--- config.mk ---
export PLATFORM = ihp-sg13g2
export DESIGN_NAME = prbs23_chk_ctrl_flat
export DESIGN_NICKNAME = d
export VERILOG_FILES = /design/src/rtl/prbs23_chk_ctrl_if.sv /design/src/rtl/prbs23_chk_ctrl.sv /design/src/flat_wrapper.sv
export SDC_FILE = /design/constraint.sdc
export NUM_CORES = 1
export LEC_CHECK = 0
export BUFFER_PORTS_ARGS = -buffer_cell sg13g2_buf_2
export CAP_MARGIN = 20
export CORE_ASPECT_RATIO = 0.8
export CORE_MARGIN = 24
export CORE_UTILIZATION = 50
export CTS_BUF_LIST = sg13g2_buf_8
export DETAILED_ROUTE_END_ITERATION = 7
export GPL_TIMING_DRIVEN = 0
export PLACE_DENSITY = 0.79
export SLEW_MARGIN = 25
export SYNTH_ARGS = -nofsm -noshare
export SYNTH_HDL_FRONTEND = slang
export SYNTH_SLANG_ARGS = --single-unit
--- constraint.sdc ---
create_clock -name clk -period 1.95 [get_ports clk]
set_input_delay 0.195 -clock clk [delete_from_list [all_inputs] [get_ports clk]]
set_output_delay 0.195 -clock clk [all_outputs]
set_load 0.1 [all_outputs]
--- src/rtl/prbs23_chk_ctrl_if.sv ---
// Receive-word and PRBS-generator handshake between the stream source, generator and checker.
// The source drives rx_*/prbs_m (master); the checker drives the generator strobes (slave).
interface prbs23_chk_ctrl_if #(
    parameter int N = 23
);
    logic         rx_valid;
    logic [N-1:0] rx_data;
    logic [N-1:0] prbs_m;
    logic         prbs_load;
    logic         prbs_enable;
    logic [N-1:0] prbs_seed;

    modport master (
        output rx_valid, rx_data, prbs_m,
        input  prbs_load, prbs_enable, prbs_seed
    );

    modport slave (
        input  rx_valid, rx_data, prbs_m,
        output prbs_load, prbs_enable, prbs_seed
    );
endinterface

--- src/rtl/prbs23_chk_ctrl.sv ---
// PRBS23 checker control: seeds/advances an external generator, locks, counts word and bit errors (bit errors only with PRBS23_CHK_CTRL_BITERR_EN).
// Generator strobes are combinational in the same cycle as rx_valid; no backpressure, every valid word is consumed.
module prbs23_chk_ctrl #(
    parameter int N        = 23,
    parameter int LOCK_CNT = 8,
    parameter int LOSS_CNT = 4,
    parameter int CNT_W    = 32
) (
    input  logic              clk,
    input  logic              rst_n,
    input  logic              start,
    input  logic              stop,
    prbs23_chk_ctrl_if.slave  bus,
    output logic              locked,
    output logic              busy,
    output logic [2:0]        state,
    output logic [CNT_W-1:0]  word_cnt,
    output logic [CNT_W-1:0]  err_cnt,
    output logic [CNT_W-1:0]  biterr_cnt
);

    typedef enum logic [2:0] {
        ST_IDLE  = 3'd0,
        ST_SEED  = 3'd1,
        ST_ADV   = 3'd2,
        ST_LOCK  = 3'd3,
        ST_CHECK = 3'd4
    } st_t;

    localparam logic [7:0] MATCH_LAST = 8'(LOCK_CNT - 1);
    localparam logic [7:0] LOSS_LAST  = 8'(LOSS_CNT - 1);

    st_t        st_q, st_nxt;
    logic [7:0] match_q, loss_q;
    logic       mism, load, adv, chk_vld, clr_stats;

    assign mism            = bus.rx_data != bus.prbs_m;
    assign bus.prbs_seed   = bus.rx_data;
    assign bus.prbs_load   = load;
    assign bus.prbs_enable = adv;
    assign state           = st_q;
    assign busy            = st_q != ST_IDLE;
    assign clr_stats       = (st_q == ST_IDLE) && start && !stop;

    // stop overrides everything, including a same-cycle compare
    always_comb begin
        st_nxt  = st_q;
        load    = 1'b0;
        adv     = 1'b0;
        chk_vld = 1'b0;
        if (stop) begin
            st_nxt = ST_IDLE;
        end else begin
            unique case (st_q)
                ST_IDLE: if (start) st_nxt = ST_SEED;
                ST_SEED: begin
                    if (bus.rx_valid && (bus.rx_data != '0)) begin
                        load   = 1'b1;
                        st_nxt = ST_ADV;
                    end
                end
                ST_ADV: begin
                    adv    = 1'b1;
                    st_nxt = ST_LOCK;
                end
                ST_LOCK: begin
                    if (bus.rx_valid) begin
                        adv = 1'b1;
                        if (mism)                        st_nxt = ST_SEED;
                        else if (match_q == MATCH_LAST)  st_nxt = ST_CHECK;
                    end
                end
                ST_CHECK: begin
                    if (bus.rx_valid) begin
                        adv     = 1'b1;
                        chk_vld = 1'b1;
                        if (mism && (loss_q == LOSS_LAST)) st_nxt = ST_SEED;
                    end
                end
                default: st_nxt = ST_IDLE;
            endcase
        end
    end

    always_ff @(posedge clk or negedge rst_n) begin
        if (!rst_n) begin
            st_q    <= ST_IDLE;
            match_q <= '0;
            loss_q  <= '0;
            locked  <= 1'b0;
        end else begin
            st_q   <= st_nxt;
            locked <= st_nxt == ST_CHECK;
            if (st_nxt != ST_LOCK)
                match_q <= '0;
            else if (st_q == ST_LOCK && adv)
                match_q <= match_q + 8'd1;
            if (st_nxt != ST_CHECK)
                loss_q <= '0;
            else if (chk_vld)
                loss_q <= mism ? loss_q + 8'd1 : 8'd0;
        end
    end

    always_ff @(posedge clk or negedge rst_n) begin
        if (!rst_n) begin
            word_cnt <= '0;
            err_cnt  <= '0;
        end else if (clr_stats) begin
            word_cnt <= '0;
            err_cnt  <= '0;
        end else if (chk_vld) begin
            if (word_cnt != '1)         word_cnt <= word_cnt + CNT_W'(1);
            if (mism && err_cnt != '1)  err_cnt  <= err_cnt + CNT_W'(1);
        end
    end

`ifdef PRBS23_CHK_CTRL_BITERR_EN
    localparam int PW = $clog2(N + 1);

    logic [N-1:0]    diff;
    logic [PW-1:0]   pop;
    logic [CNT_W:0]  bit_sum;
    logic [CNT_W-1:0] biterr_q;

    assign diff = bus.rx_data ^ bus.prbs_m;

    always_comb begin
        pop = '0;
        for (int i = 0; i < N; i++) pop = pop + PW'(diff[i]);
    end

    // one spare carry bit detects overflow for saturation
    assign bit_sum    = {1'b0, biterr_q} + {{(CNT_W + 1 - PW){1'b0}}, pop};
    assign biterr_cnt = biterr_q;

    always_ff @(posedge clk or negedge rst_n) begin
        if (!rst_n)
            biterr_q <= '0;
        else if (clr_stats)
            biterr_q <= '0;
        else if (chk_vld)
            biterr_q <= bit_sum[CNT_W] ? '1 : bit_sum[CNT_W-1:0];
    end
`else
    assign biterr_cnt = '0;
`endif

endmodule

--- src/flat_wrapper.sv ---
// flat-port wrapper written by rule: the top's interface ports become plain ports
module prbs23_chk_ctrl_flat 
#(
    parameter int N        = 23,
    parameter int LOCK_CNT = 8,
    parameter int LOSS_CNT = 4,
    parameter int CNT_W    = 32
)
  (clk, rst_n, start, stop, locked, busy, state, word_cnt, err_cnt, biterr_cnt, bus_rx_valid, bus_rx_data, bus_prbs_m, bus_prbs_load, bus_prbs_enable, bus_prbs_seed);
  prbs23_chk_ctrl_if #(.N(N)) bus_i ();
  input  logic clk;
  input  logic rst_n;
  input  logic start;
  input  logic stop;
  output logic locked;
  output logic busy;
  output logic [2:0] state;
  output logic [CNT_W-1:0] word_cnt;
  output logic [CNT_W-1:0] err_cnt;
  output logic [CNT_W-1:0] biterr_cnt;
  input wire logic [$bits(bus_i.rx_valid)-1:0] bus_rx_valid;
  input wire logic [$bits(bus_i.rx_data)-1:0] bus_rx_data;
  input wire logic [$bits(bus_i.prbs_m)-1:0] bus_prbs_m;
  output wire logic [$bits(bus_i.prbs_load)-1:0] bus_prbs_load;
  output wire logic [$bits(bus_i.prbs_enable)-1:0] bus_prbs_enable;
  output wire logic [$bits(bus_i.prbs_seed)-1:0] bus_prbs_seed;
  assign bus_i.rx_valid = bus_rx_valid;
  assign bus_i.rx_data = bus_rx_data;
  assign bus_i.prbs_m = bus_prbs_m;
  assign bus_prbs_load = bus_i.prbs_load;
  assign bus_prbs_enable = bus_i.prbs_enable;
  assign bus_prbs_seed = bus_i.prbs_seed;
  prbs23_chk_ctrl #(.N(N), .LOCK_CNT(LOCK_CNT), .LOSS_CNT(LOSS_CNT), .CNT_W(CNT_W)) u_core (.clk(clk), .rst_n(rst_n), .start(start), .stop(stop), .bus(bus_i), .locked(locked), .busy(busy), .state(state), .word_cnt(word_cnt), .err_cnt(err_cnt), .biterr_cnt(biterr_cnt));
endmodule
==> results_dict.tcl, run 1 <==
set metrics [dict create \
    syn_to_final_growth_pct 24.08 \
    grt_usage_pct 8.860 \
    synth_area_um2 9094 \
    hold_path.class "reg2reg" \
    fillers 957 \
    rows 31 \
    cts_tree "built" \
    p_per_area_nw_per_um2 345.3 \
    worst_hold_slack_ps 322.1 \
    ioPinCount 177 \
    cap_violations 0 \
    period_needed_ps 1853 \
    dp_hpwl_um 18280 \
    cts_buffers 17 \
    ys_warn_count 1 \
    grt_start_max_net_pins 17 \
    post-route-drc-count 0 \
    die-area_um2 33520 \
    synth.most_common_cell "nor2_1" \
    cts_buffer_depth 2 \
    die_width_um 198.8 \
    synthTopCellsByArea "dfrbpq_1 (45%), xor2_1 (8.6%), nor2_1 (6.9%)" \
    grt_setup_unrepaired "no" \
    cts_num_sinks 83 \
    ys_seq_area_share_pct 44.71 \
    static-leakage-power_nw 450.6 \
    yosys.area.top_type "dfrbpq_1" \
    hold_path_depth 2 \
    gp_congestion 0.5424 \
    synthFlopType "dfrbpq_1" \
    end_kind "flip-flop" \
    synth_seq_cells 83 \
    r2r_slack_ps 100 \
    firstDrtPassIters 4 \
    vias 4701 \
    dpl.cell_count 787 \
    tap-cell-count 0 \
    setup_viol 0 \
    fin_util_pct 63.89 \
    portBuffers 142 \
    synth_common_cells "nor2_1 (86), dfrbpq_1 (83), buf_1 (76)" \
    fmax_mhz 539.6 \
    nets 856 \
    antenna_cells 0 \
    yosysUniqueCellTypes 33 \
    netlist.area_leader.share_pct 44.71 \
    cp_cell_sequence "and4_1 -> buf_8 -> and4_1 -> buf_8 -> nand4_1 -> nor3_2 -> nand4_1 -> xor2_1 -> nor2_2" \
    antenna_left 0 \
    start_util_pct 51.49 \
    min_period_over_period_pct 95.04 \
    min-delay-start "u_core.match_q[0]" \
    r2r-start "u_core.word_cnt[1]" \
    drt_iter0_markers 199 \
    relSlewSlack_pct 82.83 \
    clkTransAtPathRegs_ps 30 \
    r2r-end "u_core.word_cnt[18]" \
    wl_um 22410 \
    synth_cells 587 \
    cts_hold_buffers 0 \
    violations "fanout limit" \
    core_um2 17660 \
    critPathRequiredTime_ps 2060 \
    syn_avg_cell_area_um2 15.49 \
    critPathKind "reg2reg" \
    r2r_cells 9 \
    cp_slowest_stage_delay_ps 330 \
    crit_path_top_delay_cell "nor3_2" \
    hold_end "u_core.match_q[0]" \
    maxSlewViolCount 0 \
    crit_path_start_kind "flip-flop" \
    arrival_ps 1960 \
    routedWlPerCell_um 27.46 \
    cp_max_fo 8 \
    drive_gt1_share_pct 22.67 \
    outcome "finished with violations" \
    antenna_found_initial 0 \
    viasPerCell 5.761 \
    worstMarginPinSlew_ps 430.5 \
    hold_viol 0 \
    setup-tns-final_ps 0 \
    htreeDepth 4 \
    grt_overflow 0 \
    cts_root_buffer "buf_8" \
    ir_drop_uv 6675 \
    grt_pass1_wl_um 33850 \
    insertion_delay_ps 230 \
    grt_pass1_vias 4787 \
    stdcell_count 816 \
    cts_setup_buffers 0 \
    die_y_um 168.6 \
    skew_ps 4.721 \
    drv_fanout 1 \
]
area by class of cell:
class / instances / area [um2] / area share [%]
inverters: 10 / 54.43 / 0.4824
clock inverters: 13 / 70.76 / 0.6271
clock buffers: 17 / 401.0 / 3.554
plain buffers: 86 / 673.1 / 5.966
repair buffers: 169 / 1488 / 13.19
tie cells: 32 / 232.2 / 2.058
multi-input cells: 406 / 4291 / 38.03
flip-flops and latches: 83 / 4073 / 36.10
repair_timing:
item | CTS | global route
setup endpoints to repair | 0 | 20
endpoints found under the hold margin | 0 | 0
gates resized for setup | 0 | 3
routing by layer:
metal | track usage, % | routed length [um]
Metal2 | 23.64 | 12940
Metal3 | 12.97 | 8948
Metal5 | 0 | 0
Metal4 | 0.01326 | 525
stage by stage:
step / total power [mW] / area, um2 / worst slack (ps)
4_1_cts: 3.904 / 11280 / 52.41
2_1_floorplan: 2.667 / 9326 / 36.21
5_1_grt: 4.003 / 11280 / 0.1623
3_5_place_dp: 2.794 / 10810 / 6.493
6_report: 3.897 / 11280 / 96.77
3_3_place_gp: 2.777 / 10610 / 88.08
registers in the layout, indices dropped and copies added (netlist names):
signal / flops
u_core.match_q: 8
u_core.err_cnt: 32
u_core.word_cnt: 32
u_core.locked: 1
u_core.state: 2
u_core.loss_q: 8
where the power goes:
part	total (mW)	switching, mW	internal [mW]
logic	0.466	0.362	0.104
clock network	1.12	0.464	0.655
registers	2.31	0.00411	2.31
worst max-delay path by stage:
stage | cells past startpoint | startpoint | endpoint
4_1_cts | 12 | u_core.err_cnt[0] | u_core.err_cnt[25]
6_report | 9 | u_core.word_cnt[1] | u_core.word_cnt[18]
3_5_place_dp | 10 | bus_rx_data[4] | u_core.loss_q[4]
5_1_grt | 9 | u_core.word_cnt[0] | u_core.word_cnt[18]
2_1_floorplan | 11 | u_core.err_cnt[0] | u_core.err_cnt[25]
3_3_place_gp | 10 | bus_rx_data[15] | u_core.match_q[5]
worst max-delay path, delay by kind of cell, from the launching register on:
family                 cells  cell delay [ps]
buffers and inverters      2              170
flip-flops                 1              210
AND/OR/NAND/NOR            6             1220
XOR/XNOR                   1              130
cells in the final DEF (no fill, tap or decap), drive strengths merged:
master    n
and2     20
a221oi    5
nand2    29
or3       3
or4       1
nor3     15
and4     14
inv      23
buf     272
xor2     54
nand3    33
nor4     14
nand4    32
dfrbpq   83
nand2b    9
nor2b     6
and3     10
or2       3
tielo    32
mux2      3
a22oi     6
nor2     88
a21o      5
xnor2    34
o21ai     7
nand3b    2
a21oi    13
kinds of logic after synthesis:
family / synth area share (%)
buffers and inverters: 8.081
AOI/OAI and AO/OA: 4.208
DFF: 44.71
and+or+nand+nor: 28.27
muxes: 0.5986
xor gates and xnor gates: 14.05
other: 0.07981
(Power assumes the default switching activity.)
==> run 2, diff against run 1 <==
MAX_ROUTING_LAYER = Metal4   (was not set)
clock period = 2.1 ns   (was 1.95 ns; I/O delays follow)
==> run 2 against run 1 <==
The flow still finishes with violations (fanout limit); fmax shrank 3.5%; register-to-register slack gained 80 ps; final cell count increased by 0.12%; count of clock-buffer cells in the layout did not move; global-route usage increased by 3.3 points; critical endpoint is now u_core.err_cnt[22].
==> results_dict.tcl, run 2 (same netlist as run 1, synthesis figures left out) <==
set metrics [dict create \
    outcome "finished with violations" \
    violations "fanout limit" \
    static-leakage-power_nw 469.5 \
    rows 31 \
    cp_max_fo 8 \
    drt_iter0_markers 286 \
    wl_metal4_um 627 \
    insertion_delay_ps 230 \
    wl_metal3_um 8484 \
    cts_root_buffer "buf_8" \
    hold_viol 0 \
    grt_pass1_wl_um 33470 \
    critPathRequiredTime_ps 2200 \
    arrival_ps 2020 \
    antenna_left 0 \
    setup_viol 0 \
    reg_top3 "u_core.err_cnt (32), u_core.word_cnt (32)" \
    min-delay-start "u_core.match_q[0]" \
    cts_buffer_depth 2 \
    clockPowerShare_pct 28.7 \
    p_sw_mw 0.7701 \
    dp_hpwl_um 18380 \
    dpl.cell_count 787 \
    drive_gt1_share_pct 21.79 \
    cts_hold_buffers 0 \
    maxSlewViolCount 0 \
    r2r_cells 12 \
    worst_hold_slack_ps 323.9 \
    period_needed_ps 1920 \
    critPathKind "reg2reg" \
    relSlewSlack_pct 83.21 \
    fin_util_pct 63.84 \
    end_kind "flip-flop" \
    hold_end "u_core.match_q[0]" \
    core_um2 17660 \
    placed_area_um2 10800 \
    crit_path_start_kind "flip-flop" \
    p_seq_share_pct 59.3 \
    hold_path_depth 2 \
    cts_tree "built" \
    tap-cell-count 0 \
    drv_fanout 1 \
    min_period_over_period_pct 91.41 \
    viasPerCell 5.783 \
    die-area_um2 33520 \
    fmax_mhz 521.0 \
    r2r-start "u_core.err_cnt[0]" \
    ir_drop_uv 3517 \
    wl_um 22040 \
    grt_usage_pct 12.15 \
    p_int_mw 2.847 \
    design_area_um2 11270 \
    syn_to_final_growth_pct 23.98 \
    cap_violations 0 \
    cts_num_sinks 83 \
    antenna_cells 0 \
    grt_setup_unrepaired "no" \
    start_util_pct 51.49 \
    gp_congestion 0.6392 \
    skew_ps 9.123 \
    drt-metal2-wl_um 12920 \
    die_width_um 198.8 \
    die_y_um 168.6 \
    hold_path.class "reg2reg" \
    routedWlPerCell_um 26.97 \
    comb_power_share_pct 12.0 \
    htreeDepth 4 \
    stdcell_count 817 \
    p_sw_share_pct 21.29 \
    ctsResizeCount 0 \
    p_per_area_nw_per_um2 320.8 \
    grt_overflow 0 \
    post-route-drc-count 0 \
    cts_setup_buffers 0 \
    cts_buffers 17 \
    antenna_found_initial 0 \
    setup-tns-final_ps 0 \
    r2r-end "u_core.err_cnt[22]" \
    grt_pass1_vias 4742 \
    clkTransAtPathRegs_ps 30 \
    vias 4725 \
    layout_commonest_cell "buf_2" \
    top_layer "Metal4" \
    firstDrtPassIters 4 \
    portBuffers 142 \
    worstMarginPinSlew_ps 420.9 \
    nets 857 \
    ioPinCount 177 \
    layout_common_cells "buf_2 (151), buf_1 (103), nor2_1 (86), dfrbpq_1 (83), xor2_1 (54)" \
    grt_start_max_net_pins 17 \
    r2r_slack_ps 180 \
]
==> run 2: cell type report <==
class	instances	area, um2
fillers	871	6387
multi-input cells	406	4286
flip-flops and latches	83	4066
repair buffers	169	1484
plain buffers	87	680.4
clock buffers	17	401.0
tie cells	32	232.2
clock inverters	13	70.76
inverters	10	54.43
==> run 2: worst max-delay path by stage <==
stage | from | end | depth (start not counted)
2_1_floorplan | u_core.word_cnt[1] | u_core.word_cnt[18] | 9
3_3_place_gp | bus_rx_data[10] | u_core.match_q[5] | 10
3_5_place_dp | bus_rx_data[10] | u_core.loss_q[0] | 10
4_1_cts | u_core.err_cnt[0] | u_core.err_cnt[22] | 12
5_1_grt | u_core.err_cnt[0] | u_core.err_cnt[22] | 12
6_report | u_core.err_cnt[0] | u_core.err_cnt[22] | 12
==> run 2: layer usage <==
metal,global-route usage [%],vias up
Metal5,-,-
Metal4,0,0
Metal3,11.96,123
Metal2,24.56,2178
Metal1,-,2424
==> run 2: critical path, cell delays in order, from the launching register on <==
cell      delay [ps]
dfrbpq_1         230
and3_2           170
buf_1            120
and4_1           170
buf_1            150
and4_1           210
a221oi_1          70
buf_2            160
buf_2            100
buf_1            150
nand3_1           90
xor2_1           120
nor2_1            40
==> run 2: power groups by stage <==
stage / registers [mW] / logic, mW / clock network [mW]
global route: 2.14 / 0.458 / 1.11
global placement: 2.17 / 0.409 / 0
floorplan: 2.18 / 0.294 / 0
CTS: 2.15 / 0.428 / 1.05
detailed placement: 2.17 / 0.428 / 0
finish: 2.15 / 0.434 / 1.04
==> run 2: metrics by stage <==
step	power, mW	worst slack, ps
2_1_floorplan	2.476	94.38
3_3_place_gp	2.579	229.6
3_5_place_dp	2.595	146.0
4_1_cts	3.628	181.5
5_1_grt	3.715	22.97
6_report	3.617	180.4
